--- src/rtl/core2wb_bridge.sv ---
// -----------------------------------------------------------------------------
// core2wb_bridge
//
// Converts an Ibex-style req/gnt/rvalid port into a Wishbone B4 pipelined
// master. Requests go straight through to the bus with no register stage.
// The bridge counts the transfers that are in flight and holds new requests
// back when the bus stalls or when MAX_OUTSTANDING transfers are already
// pending. If no response arrives for TIMEOUT cycles while transfers are
// pending, the oldest transfer is retired with an error.
//
// Handshakes:
//   core request : req_i is valid and gnt_o is ready. A transfer is accepted
//                  in every cycle where req_i & gnt_o are both high. The core
//                  holds we/be/addr/wdata stable until it sees gnt_o.
//   core response: rvalid_o is a single-cycle pulse with no back-pressure.
//                  rdata_o and err_o are only meaningful while rvalid_o=1.
//   wishbone     : the address phase completes when stb & ~stall. The data
//                  phase completes on ack or err, in issue order.
//
// Parameters:
//   MAX_OUTSTANDING  accepted but unacknowledged transfers allowed (1..15)
//   TIMEOUT          cycles without ACK/ERR before a synthetic error
//                    (0 disables the timeout)
//
// Ports:
//   clk, rst_n                  clock, asynchronous active-low reset
//   req_i/gnt_o                 core request handshake
//   we_i/be_i/addr_i/wdata_i    core request payload
//   rvalid_o/rdata_o/err_o      core response
//   wb_cyc_o..wb_dat_o          Wishbone master request outputs
//   wb_dat_i/ack_i/err_i        Wishbone response inputs
//   wb_stall_i                  Wishbone pipeline stall
//   proto_err_o                 sticky flag, set by ACK/ERR with nothing pending
// -----------------------------------------------------------------------------
module core2wb_bridge #(
  parameter int unsigned MAX_OUTSTANDING = 2,
  parameter int unsigned TIMEOUT         = 255
) (
  input  logic        clk,
  input  logic        rst_n,
  // core side
  input  logic        req_i,
  output logic        gnt_o,
  input  logic        we_i,
  input  logic [3:0]  be_i,
  input  logic [31:0] addr_i,
  input  logic [31:0] wdata_i,
  output logic        rvalid_o,
  output logic [31:0] rdata_o,
  output logic        err_o,
  // wishbone side
  output logic        wb_cyc_o,
  output logic        wb_stb_o,
  output logic        wb_we_o,
  output logic [31:0] wb_adr_o,
  output logic [3:0]  wb_sel_o,
  output logic [31:0] wb_dat_o,
  input  logic [31:0] wb_dat_i,
  input  logic        wb_ack_i,
  input  logic        wb_err_i,
  input  logic        wb_stall_i,
  // status
  output logic        proto_err_o
);

  localparam int unsigned      CNT_W   = $clog2(MAX_OUTSTANDING + 1);
  localparam logic [CNT_W-1:0] CNT_MAX = CNT_W'(MAX_OUTSTANDING);
  localparam logic [CNT_W-1:0] CNT_ONE = CNT_W'(1);

  logic [CNT_W-1:0] cnt;
  logic [CNT_W-1:0] cnt_next;
  logic             busy;
  logic             full;
  logic             accept;
  logic             resp;
  logic             tout;
  logic             done;

  assign busy = (cnt != '0);
  assign full = (cnt == CNT_MAX);

  // ---------------------------------------------------------------------------
  // Request path (combinational, zero latency)
  // ---------------------------------------------------------------------------
  assign wb_stb_o = req_i & ~full;
  assign gnt_o    = wb_stb_o & ~wb_stall_i;
  assign accept   = gnt_o;

  // CYC stays up while anything is pending, so the slave keeps the cycle
  // open until the last response comes back or the timer gives up on it.
  assign wb_cyc_o = wb_stb_o | busy;

  assign wb_we_o  = we_i;
  assign wb_adr_o = addr_i;
  assign wb_sel_o = be_i;
  assign wb_dat_o = wdata_i;

  // ---------------------------------------------------------------------------
  // Response path (combinational)
  // ---------------------------------------------------------------------------
  // A response only counts when something is outstanding. ACK and ERR in the
  // same cycle are a single completion, and that completion reports an error.
  assign resp     = (wb_ack_i | wb_err_i) & busy;
  assign done     = resp | tout;

  assign rvalid_o = done;
  assign err_o    = (wb_err_i & resp) | (tout & ~resp);
  assign rdata_o  = (wb_ack_i & resp) ? wb_dat_i : 32'h0;

  // ---------------------------------------------------------------------------
  // Outstanding-transfer counter
  // ---------------------------------------------------------------------------
  // Accept is blocked when full and completion needs busy, so the counter
  // can neither overflow nor underflow.
  always_comb begin
    cnt_next = cnt;
    if (accept && !done) begin
      cnt_next = cnt + CNT_ONE;
    end else if (!accept && done) begin
      cnt_next = cnt - CNT_ONE;
    end
  end

  always_ff @(posedge clk or negedge rst_n) begin
    if (!rst_n) begin
      cnt <= '0;
    end else begin
      cnt <= cnt_next;
    end
  end

  // ---------------------------------------------------------------------------
  // Response timeout
  // ---------------------------------------------------------------------------
  // The timer measures quiet time: cycles with something pending and no
  // response. Each timeout retires only the oldest transfer and restarts the
  // timer, so every remaining transfer gets its own full window.
  if (TIMEOUT > 0) begin : g_tmr
    localparam int unsigned      TMR_W   = $clog2(TIMEOUT + 1);
    localparam logic [TMR_W-1:0] TMR_MAX = TMR_W'(TIMEOUT);
    localparam logic [TMR_W-1:0] TMR_ONE = TMR_W'(1);

    logic [TMR_W-1:0] tmr;

    // A real response in the same cycle takes priority over the timeout.
    assign tout = (tmr == TMR_MAX) & busy & ~resp;

    always_ff @(posedge clk or negedge rst_n) begin
      if (!rst_n) begin
        tmr <= '0;
      end else if (resp || tout || !busy) begin
        tmr <= '0;
      end else begin
        tmr <= tmr + TMR_ONE;
      end
    end
  end else begin : g_no_tmr
    assign tout = 1'b0;
  end

  // ---------------------------------------------------------------------------
  // Protocol error flag
  // ---------------------------------------------------------------------------
  // An ACK or ERR with nothing outstanding is dropped, not forwarded to the
  // core. The flag stays set until reset so software can see that it happened.
  always_ff @(posedge clk or negedge rst_n) begin
    if (!rst_n) begin
      proto_err_o <= 1'b0;
    end else if ((wb_ack_i || wb_err_i) && !busy) begin
      proto_err_o <= 1'b1;
    end
  end

endmodule

--- config.mk ---
export PLATFORM = ihp-sg13g2
export DESIGN_NAME = core2wb_bridge
export DESIGN_NICKNAME = d
export VERILOG_FILES = /design/src/rtl/core2wb_bridge.sv
export SDC_FILE = /design/constraint.sdc
export NUM_CORES = 1
export LEC_CHECK = 0
export ABC_AREA = 1
export BUFFER_PORTS_ARGS = -buffer_cell sg13g2_buf_1
export CORE_AREA = 18 18 103 106
export CTS_CLUSTER_SIZE = 6
export DETAILED_ROUTE_END_ITERATION = 8
export DIE_AREA = 0 0 121 124
export PLACE_DENSITY_LB_ADDON = 0.3
export REMOVE_ABC_BUFFERS = 1
export SLEW_MARGIN = 20
export SYNTH_ARGS = -nofsm -noshare
export SYNTH_HDL_FRONTEND = slang
export SYNTH_SLANG_ARGS = --single-unit
--- constraint.sdc ---
create_clock -name clk -period 0.89 [get_ports clk]
set_input_delay 0.089 -clock clk [delete_from_list [all_inputs] [get_ports clk]]
set_output_delay 0.089 -clock clk [all_outputs]
set_load 0.02 [all_outputs]
## Yosys cells after proc, flatten, opt, wreduce, memory -nomap -nowiden

Index checks and enable logic that the tools add are counted.

- Add/sub/neg operators: 3
- Equal/unequal tests: 2
- Multiplexer cells: 4
- Bitwise operators: 15
- Reduce and logical (&&, ||, !) cells: 11

Operators with widths:

| cell | number |
|---|---|
| 32-bit 2-to-1 mux | 1 |
| 8-bit by 1-bit adder with 8-bit output, second input constant | 1 |
| 1-bit AND | 8 |
| 8-bit equality test, second input constant | 1 |
| 8-bit 2-to-1 mux | 1 |
| 2-bit 2-to-1 mux | 2 |
| 1-bit OR | 4 |
| 2-bit nonzero test | 2 |
| 1-bit logical AND | 3 |
| 1-bit logical NOT | 3 |
| 1-bit logical OR | 3 |
| 1-bit inverter | 3 |
| 2-bit by 1-bit adder with 2-bit output, second input constant | 1 |
| 2-bit equality test, second input constant | 1 |
| 2-bit by 1-bit subtractor with 2-bit output, second input constant | 1 |

- Bits in registers: 11
- Input port bits: 107
- Output and inout bits: 107
- Word-level logic and storage cells: 38

## Longest topological paths before layout

Gate-level depths: netlist of the first run.

- Depth after elaboration: 8
- Gate-level depth with buffers: 8
- Depth with buffers taken out: 8

## Least setup slack after synthesis of the first run

OpenSTA, ideal clock, no wires.

- Kind: register to register
- Start: reg cnt[0]
- End: reg g_tmr.tmr[1]
- Arrival: 0.915 ns
- Required time: 0.758 ns
- Setup slack: -0.157 ns
- Cell stages (with the launch flop): 7
- Path buffers: 0
- Period minus slack after synthesis: 1.047 ns
- Cell sequence: dfrbpq_1 -> nor2_2 -> inv_2 -> nand2_2 -> nand3_1 -> nand2b_2 -> nor3_1

- Longest elaborated chain between the ends: 7
- Elaborated cells between the ends (all ways): 9

Ends and longest elaborated chain:

| what | line | RTL |
|---|---|---|
| from (decl) | 70 | `logic [CNT_W-1:0] cnt;` |
| from (signal assigned) | 128 | `cnt <= cnt_next;` |
| 2-bit nonzero test (*) | 79 | `assign busy = (cnt != '0);` |
| 1-bit AND | 103 | `assign resp = (wb_ack_i \| wb_err_i) & busy;` |
| 1-bit inverter | 146 | `assign tout = (tmr == TMR_MAX) & busy & ~resp;` |
| 1-bit AND | 146 |  |
| 1-bit logical OR | 151 | `end else if (resp \|\| tout \|\| !busy) begin` |
| 1-bit logical OR (*) | 151 |  |
| 8-bit 2-to-1 mux (*) | 151 |  |
| to (signal assigned) | 154 | `tmr <= tmr + TMR_ONE;` |
| to (decl) | 143 | `logic [TMR_W-1:0] tmr;` |

Every way passes the cells marked *; elsewhere a longest branch is shown, timed or not.
A chain may end at the register's enable or synchronous reset.

## Final worst setup path of the first run

- Start: reg g_tmr.tmr[1]
- End: out rvalid_o

- Longest elaborated chain between the ends: 4

Ends and longest elaborated chain:

| what | line | RTL |
|---|---|---|
| 8-bit equality test | 146 |  |
| 1-bit AND (2 in a row) | 146 |  |
| 1-bit OR | 104 | `assign done = resp \| tout;` |
| to (decl) | 48 | `output logic rvalid_o,` |

No other way between the ends.

==> summary.md, run 1 <==
| Metric | Value |
|---|---|
| Worst setup margin | `-0.191 ns` |
| Final setup vio count | `46` |
| Max_cap viols | `0` |
| Synth cell count leaders | `buf_1, nor2b_1, nor2_1` |
| CP endpoint kind | `primary output` |
| Library cells used by synthesis | `19` |
| Combinational Power Share | `65.3%` |
| Worst Hold Class | `primary input to flop` |
| Most frequent cell after synthesis | `buf_1` |
| Slew Viols, Final | `0` |
| Post-DP Area | `0.00213 mm^2` |
| Startpoint types | `flop` |
| H-Tree Depth | `1` |
| Initial antenna violation count | `0` |
| First-pass GRT wire length | `10000 um` |
| Final WL | `7890 um` |
| Yosys warns | `1` |
| DRC | `0` |
| Gr usage total | `6.52%` |
| Fin util | `41.6%` |
| Initial Util | `24.5%` |
| Syn avg cell area | `10.7 um^2` |
| Io pins | `214` |
| Post-route insts no fill | `228` |
| Area of the core | `0.00734 mm^2` |
| Net switching power | `953 uW` |
| CP max stage cell | `dfrbpq_1` |
| Clock tree sinks | `11` |
| Max-fanout violation count | `0` |
| Clock Root Buffer | `buf_4` |
| TritonCTS clock tree | `done` |
| Post-Synthesis Cell Area | `0.00180 mm^2` |
| Endpoints failing hold | `0` |
| Global route overflow | `0` |
| Worst-skew pair later-pin latency | `0.17 ns` |
| Largest area contributor in the netlist | `dfrbpq_1` |
| Crit path arrival time | `0.99 ns` |
| Dpl cells | `207` |
| Cells after Synth | `169` |
| RSZ-0062 raised after global routing | `true` |
| Hold slack | `0.158 ns` |
| Pin count of the biggest net entering global routing | `9` |
| Vert. Die Dim | `124 um` |
| Crit-path max FO | `2` |
| Leak | `297 nW` |
| Area contributors post-synth | `dfrbpq_1, buf_1, nor2b_1` |
| Via count of the routed design | `1201` |
| Fin area | `0.00305 mm^2` |
| Routed wire per std cell | `34.6 um` |
| Internal power | `2.11 mW` |
| Clk slew on worst S/H paths | `0.04 ns` |
| Row cnt | `23` |
| P&R area growth vs syn | `69.7%` |
| Min Tclk post-route | `1.08 ns` |
| HPWL Detailed | `6250 um` |
| Main synth FF type | `dfrbpq_1` |
| Fmax | `925 MHz` |
| Layout Nets | `336` |
| Power Dens Cells | `1000 mW/mm^2` |
| Part of the power in the clock network | `7.8%` |
| Num CTS Buffers | `3` |
| Sequential cell area fraction in the yosys report | `29.9%` |
| Antenna viol nets, final | `0` |
| Delay of the slowest critical-path stage | `0.19 ns` |
| Failing checks | `setup timing` |
| Number of global-route vias before repair | `1351` |
| Worst Max-Slew Pin Slew | `0.173 ns` |
| Post-synth top area share | `29.9%` |
| Area of the die | `0.0150 mm^2` |
| Yosys reg bits | `11` |
| Sw frac | `31.2%` |
| Fraction of layout cells with a size suffix above 1 | `44.3%` |
| DR vias/cell | `5.27` |
| Status | `finished with violations` |
| Sequential power share | `26.9%` |
| Max_slew headroom | `93.1%` |
| Crit path kind | `flop to primary output` |
| Tapcells inserted | `0` |
| Fill cells | `468` |
| GP Congestion | `0.627` |
| Most frequent CP cell | `nand3_1` |
| Iter 0 DRT Violations | `44` |
| Worst path cell trace | `nand3_1 > nor3_2 > nand3_1 > nand3_1 > buf_2 > buf_1 > buf_2` |
| Port Buffers | `75` |
| DRT Pass-1 Iters | `4` |
| Antenna cells | `0` |
| Maximum VDD drop | `4.75 mV` |
| Final Cycle Share | `121%` |
| Die X | `121 um` |
| Clock buffer depth | `2` |
| WP data required | `0.80 ns` |
| Final Skew | `0.00183 ns` |
state kept, by name (all words and copies together) (netlist names):
signal	count
g_tmr.tmr	8
cnt	2
proto_err_o	1
cell families (layout without fill, tap and decap cells):
family | count (synthesis) | in the layout | synth area share, %
buf+inv | 83 | 142 | 32.5
compound gates | 2 | 2 | 1.01
flops | 11 | 11 | 29.9
simple gates | 70 | 70 | 34.2
xor+xnor | 3 | 3 | 2.42
placed cells by master, fill, tap and decap left out, drive strengths merged:
cell type	count
a21oi	1
buf	130
dfrbpq	11
inv	12
nand2	10
nand2b	3
nand3	3
nand4	1
nor2	13
nor2b	32
nor3	8
o21ai	1
xnor2	1
xor2	2
routing by layer:
metal	wire length, um	GRT usage, %	part of all wire, %
Metal4	123	0	1.6
Metal3	4270	13.1	54
Metal5	728	2.55	9.2
Metal2	2770	9.62	35
power groups by stage:
stage,sequential (mW),combinational [mW],clock (mW)
2_1_floorplan,0.826,0.503,0
3_5_place_dp,0.827,0.993,0
6_report,0.822,2.00,0.239
4_1_cts,0.825,1.55,0.247
3_3_place_gp,0.820,1.01,0
5_1_grt,0.827,2.12,0.263
worst max-delay path: cells and delay by family (launching register included):
kind / cells / cell delay [ns]
buffers and inverters: 3 / 0.23
flip-flops: 1 / 0.19
AND/OR/NAND/NOR: 4 / 0.40
per-stage QoR:
stage               worst slack [ns]  TNS (ns)  total power, mW
floorplan                     -0.339     -3.09             1.33
global placement             -0.0715    -0.234             1.83
detailed placement           -0.0991    -0.944             1.82
CTS                           -0.211     -5.51             2.63
global route                  -0.283     -8.37             3.21
finish                        -0.191     -5.67             3.06
layout make-up:
cell class / instances / area (um^2) / area share, %
clock buffers: 3 / 43.5 / 1.43
clock inverters: 1 / 5.44 / 0.178
multi-input cells: 75 / 826 / 27.0
inverters: 11 / 65.3 / 2.14
repair buffers: 127 / 1570 / 51.5
flip-flops and latches: 11 / 543 / 17.8
what timing repair did:
item | CTS | global route
hold buffers | 0 | 0
resized for setup | 71 | 46
pin swaps | 5 | 4
endpoints found under the setup margin | 45 | 46
setup buffers | 15 | 11
path summary, 6_finish.rpt:
| check | startpoint | end | slack, ns | depth (start not counted) |
|---|---|---|---|---|
| max in group asynchronous | rst_n | g_tmr.tmr[6] | 0.49 | 2 |
| min reg2reg | proto_err_o | proto_err_o | 0.28 | 1 |
| min in group asynchronous | rst_n | g_tmr.tmr[1] | 0.22 | 1 |
| max reg2reg | g_tmr.tmr[1] | cnt[1] | -0.15 | 9 |
| max | g_tmr.tmr[1] | rvalid_o | -0.19 | 7 |
| min | wb_err_i | proto_err_o | 0.16 | 3 |
No activity file was read; power rests on OpenSTA's default activity.
==> inputs of run 2 (changes only) <==
- BUFFER_PORTS_ARGS: -buffer_cell sg13g2_buf_1 -> -buffer_cell sg13g2_buf_2
==> run 2 against run 1 <==
Compared with the run above:
- the run still ends with setup timing unresolved
- critical path type unchanged
- cell area decreased by 1.1%
- clock power about the same
- global-route usage increased by 0.23 points
- combinational power decreased by 5%
- maximum frequency down 2.6%
- critical path depth is 2 higher
- die area unchanged
- register-to-register slack worse by 0.03 ns
- final cell count is 3.1% lower
==> summary.md, run 2 (synthesis gave the netlist of run 1 again) <==
| Metric | Value |
|---|---|
| Area of the die | `0.0150 mm^2` |
| Number of global-route vias before repair | `1344` |
| Fraction of layout cells with a size suffix above 1 | `63.8%` |
| GP Congestion | `0.620` |
| Clk slew on worst S/H paths | `0.04 ns` |
| Hold slack | `0.149 ns` |
| Worst reg2reg path depth | `10` |
| Crit path kind | `flop to primary output` |
| Maximum VDD drop | `7.15 mV` |
| Endpoints failing hold | `0` |
| Power Dens Cells | `982 mW/mm^2` |
| Worst Hold Class | `primary input to flop` |
| Final WL | `8270 um` |
| Slew Viols, Final | `0` |
| DR vias/cell | `5.45` |
| Layout Nets | `329` |
| Routed wire per std cell | `37.4 um` |
| Startpoint types | `flop` |
| Leak | `303 nW` |
| Tapcells inserted | `0` |
| Worst R2R Setup Slack | `-0.18 ns` |
| Antenna cells | `0` |
| Worst-skew pair later-pin latency | `0.17 ns` |
| Via count of the routed design | `1205` |
| CP endpoint kind | `primary output` |
| Failing checks | `setup timing` |
| Biggest register | `g_tmr.tmr` |
| Iter 0 DRT Violations | `50` |
| Io pins | `214` |
| Die X | `121 um` |
| Port Buffers | `75` |
| Min Tclk post-route | `1.11 ns` |
| Initial Util | `24.5%` |
| Post-DP Area | `0.00220 mm^2` |
| TritonCTS clock tree | `done` |
| Cell depth of the worst hold path | `3` |
| Clock tree sinks | `11` |
| Register area | `543 um^2` |
| Worst Max-Slew Pin Slew | `0.152 ns` |
| Final setup vio count | `46` |
| Final Cycle Share | `125%` |
| Commonest non-fill, non-tap cell in the layout | `buf_2` |
| Clock Root Buffer | `buf_4` |
| Antenna viol nets, final | `0` |
| Reg2Reg Launch Point | `cnt[0]` |
| Fill cells | `454` |
| Largest regs | `g_tmr.tmr: 8 flops, cnt: 2 flops, proto_err_o: 1 flops` |
| Fin area | `0.00302 mm^2` |
| DRC | `0` |
| DRT Pass-1 Iters | `4` |
| First-pass GRT wire length | `10400 um` |
| RSZ-0062 raised after global routing | `true` |
| Clock buffer depth | `2` |
| Area of the core | `0.00734 mm^2` |
| Global route overflow | `0` |
| Final Skew | `0.00166 ns` |
| Max-fanout violation count | `0` |
| FF-to-FF End | `cnt[1]` |
| Status | `finished with violations` |
| Max_cap viols | `0` |
| Row cnt | `23` |
| WP data required | `0.80 ns` |
| Final Total Pwr | `2.96 mW` |
| Fmax | `900 MHz` |
| Crit path arrival time | `1.02 ns` |
| Hold endpoint | `proto_err_o` |
| Commonest non-fill, non-tap cells in the layout | `buf_2, buf_1, nor2b_2, buf_8` |
| P&R area growth vs syn | `67.7%` |
| H-Tree Depth | `1` |
| HPWL Detailed | `6360 um` |
| Max FFs per register | `8` |
| Worst Hold Launch | `wb_err_i` |
| Pin count of the biggest net entering global routing | `9` |
| Post-CTS Hold Buffers | `0` |
| Num CTS Buffers | `3` |
| Vert. Die Dim | `124 um` |
| Worst setup margin | `-0.221 ns` |
| Initial antenna violation count | `0` |
| Gr usage total | `6.74%` |
| Max_slew headroom | `93.9%` |
| Crit-path max FO | `8` |
| Footprint of the multi-input gates | `846 um^2` |
[run 2: how the worst max path moves through the flow]
stage / startpoint / depth (start not counted) / endpoint / slack [ns]
after floorplan: cnt[0] / 6 / g_tmr.tmr[1] / -0.34
after global placement: g_tmr.tmr[2] / 8 / g_tmr.tmr[7] / -0.06
after detailed placement: g_tmr.tmr[2] / 8 / g_tmr.tmr[7] / -0.07
after CTS: g_tmr.tmr[2] / 7 / rvalid_o / -0.17
after global routing: g_tmr.tmr[2] / 7 / rvalid_o / -0.31
final: cnt[0] / 9 / rdata_o[12] / -0.22
[run 2: area by class of cell]
type	instances	area share, %
inverter	11	2.22
clock inverter	1	0.180
clock buffer	3	1.44
sequential	11	18.0
timing repair buffer	120	50.2
multi-input combinational	75	28.0
[run 2: per-layer routing]
layer   share of wire (%)  GRT usage (%)  routed length, um  vias to the layer above
Metal3                 55           14.0               4510                       52
Metal2                 36           10.0               3010                      562
Metal1                  -              -                  -                      555
Metal4                1.5              0                127                       36
Metal5                7.5           2.18                624                        -
[run 2: where the power goes]
part / total (mW) / switching, mW / internal [mW]
Clock: 0.236 / 0.109 / 0.127
Sequential: 0.819 / 0.0260 / 0.793
Combinational: 1.91 / 0.811 / 1.10
[run 2: repair_timing]
action                     4_1_cts  5_1_grt
setup endpoints to repair       44       47
setup buffers                   26        7
gates resized for setup         30       48
pin swaps                        3        3
[run 2: stage by stage]
stage | util (%) | TNS, ns | std cells | worst slack [ns]
2_1_floorplan | - | -3.09 | 97 | -0.339
5_1_grt | 41.1 | -11.59 | 221 | -0.309
6_report | 41.1 | -8.48 | 221 | -0.221
3_5_place_dp | 30.0 | -0.461 | 199 | -0.0702
4_1_cts | 36.7 | -5.97 | 225 | -0.174
3_3_place_gp | 30.0 | -0.175 | 199 | -0.0598
[run 2: worst max-delay path, cell delays in order, from the launching register on]
cell and delay (ns):
dfrbpq_2 0.20, nor2_2 0.05, buf_2 0.09, inv_4 0.03
nand2_2 0.07, buf_8 0.09, buf_16 0.08, buf_16 0.08
nor2b_1 0.05, buf_2 0.11
==> inputs of run 3 (changes only) <==
- CORE_AREA: 18 18 103 106 -> 18 18 98 101
- DIE_AREA: 0 0 121 124 -> 0 0 116 119
- clock period: 0.89 -> 1.2 ns (I/O delays scaled with it)
==> run 3 against run 2 <==
Compared with the run above:
- clock-buffer cell count is the same
- die area fell by 8.0%
- clock power down 28%
- sequential power is 25% lower
- critical endpoint is now rvalid_o
- via count fell by 16%
- the flow now finishes without violations
- first-iteration DRC count shrank 54%
- worst hold slack better by 0.012 ns
==> summary.md, run 3 (synthesis gave the netlist of run 1 again) <==
| Metric | Value |
|---|---|
| DR WL Metal3 | `4170 um` |
| Worst setup margin | `0.0906 ns` |
| Crit path arrival time | `0.99 ns` |
| Via count of the routed design | `1018` |
| Metal4 wire len | `62 um` |
| Combinational Power Share | `46.7%` |
| Die X | `116 um` |
| Clock buffer depth | `2` |
| Global route overflow | `0` |
| Fin util | `33.7%` |
| Leak | `272 nW` |
| Worst Max-Slew Pin Slew | `0.195 ns` |
| Status | `finished, final reports clean` |
| Part of the power in the clock network | `11.5%` |
| TritonCTS clock tree | `done` |
| Sw frac | `33.9%` |
| Area of the die | `0.0138 mm^2` |
| Fin area | `0.00213 mm^2` |
| P&R area growth vs syn | `18.4%` |
| Endpoints failing hold | `0` |
| Final Cycle Share | `92.5%` |
| Dpl cells | `181` |
| Routed wire per std cell | `37.5 um` |
| Busiest grt layer | `Metal3` |
| Max FFs per register | `8` |
| GR Util Metal2 | `8.92%` |
| Worst-skew pair later-pin latency | `0.17 ns` |
| Clock Root Buffer | `buf_4` |
| Startpoint types | `flop` |
| Number of global-route vias before repair | `1193` |
| Max_cap viols | `0` |
| Clk slew on worst S/H paths | `0.04 ns` |
| Num CTS Buffers | `3` |
| Post-DP Area | `0.00202 mm^2` |
| Max_slew headroom | `92.2%` |
| DRT Pass-1 Iters | `4` |
| CP endpoint kind | `primary output` |
| Area of the core | `0.00633 mm^2` |
| DRC | `0` |
| Max-fanout violation count | `0` |
| GR Util Metal4 | `0.0351%` |
| Tapcells inserted | `0` |
| Antenna viol nets, final | `0` |
| WP data required | `1.08 ns` |
| Worst Hold Class | `primary input to asynchronous set/reset pin` |
| GP Congestion | `0.609` |
| Crit path kind | `flop to primary output` |
| Gr usage total | `6.65%` |
| Biggest register | `g_tmr.tmr` |
| DR vias/cell | `5.39` |
| DRT Metal2 WL | `2200 um` |
| Clock tree sinks | `11` |
| Layout Nets | `297` |
| Internal power | `977 uW` |
| HPWL Detailed | `6130 um` |
| Global-route track usage on Metal3 | `14.0%` |
| Row cnt | `21` |
| Port Buffers | `75` |
| Post-CTS Hold Buffers | `0` |
| Commonest non-fill, non-tap cells in the layout | `buf_2, nor2b_1, nor2_1, inv_1, dfrbpq_1` |
| Power Dens Cells | `694 mW/mm^2` |
| Commonest non-fill, non-tap cell in the layout | `buf_2` |
| Post-route insts no fill | `189` |
| Final WL | `7080 um` |
| Fraction of layout cells with a size suffix above 1 | `47.1%` |
| Final setup vio count | `0` |
| Antenna cells | `0` |
| Largest regs | `g_tmr.tmr: 8 flops, cnt: 2 flops, proto_err_o: 1 flops` |
| Final Total Pwr | `1.48 mW` |
| Iter 0 DRT Violations | `23` |
| Fmax | `901 MHz` |
| Io pins | `214` |
| Vert. Die Dim | `119 um` |
| Crit-path max FO | `4` |
| First-pass GRT wire length | `9370 um` |
| Initial Util | `28.5%` |
| Final Skew | `0.00182 ns` |
| Net switching power | `502 uW` |
| H-Tree Depth | `1` |
| Sequential power share | `41.7%` |
| Slew Viols, Final | `0` |
| Worst slack, placed | `0.132 ns` |
| Min Tclk post-route | `1.11 ns` |
| Initial antenna violation count | `0` |
| Maximum VDD drop | `3.55 mV` |
| Pin count of the biggest net entering global routing | `9` |
run 3: cell types whose count changed in the layout (fill, tap and decap cells not counted), sizes merged:
cell,delta
buf,-32
run 3: final timing paths:
path	slack (ns)	endpoint	startpoint	cells past startpoint
worst min-delay path	0.16	proto_err_o	rst_n	1
min in group clk	0.18	proto_err_o	wb_err_i	3
worst max register to register	0.09	g_tmr.tmr[7]	g_tmr.tmr[0]	9
max in group asynchronous	0.78	cnt[0]	rst_n	2
worst min register to register	0.27	g_tmr.tmr[0]	g_tmr.tmr[0]	1
worst max-delay path	0.09	rvalid_o	g_tmr.tmr[0]	6
run 3: critical path: stages (launching register included):
cell	delay [ns]
dfrbpq_2	0.20
nand3_1	0.14
nor3_2	0.11
nand3_1	0.11
nand3_1	0.08
buf_2	0.10
buf_8	0.08
run 3: layout make-up:
type / count / area [um^2]
flip-flops and latches: 11 / 541
fillers: 439 / 4190
repair buffers: 88 / 804
clock inverters: 1 / 5.44
multi-input cells: 75 / 677
clock buffers: 3 / 43.5
inverters: 11 / 61.7
run 3: metrics by stage:
step	setup TNS [ns]	hold slack (ns)
after global placement	0	0.241
final	0	0.161
after floorplan	-0.174	0.217
after CTS	-0.0141	0.160
after detailed placement	0	0.241
after global routing	-0.000570	0.153
run 3: what timing repair did:
item | CTS | global route
setup endpoints to repair | 8 | 32
hold endpoints to repair | 0 | 0
gates resized for setup | 0 | 8
pin swaps | 3 | 3
setup buffers | 2 | 2
run 3: power by group through the flow:
stage	clock network (mW)	registers [mW]	logic (mW)
global route	0.194	0.623	0.753
global placement	0	0.621	0.668
CTS	0.179	0.616	0.662
detailed placement	0	0.619	0.665
floorplan	0	0.613	0.373
finish	0.171	0.617	0.691
run 3: per-layer routing:
metal	up-vias	share of wire, %
Metal4	36	0.88
Metal5	-	9.2
Metal1	492	-
Metal2	450	31
Metal3	40	59
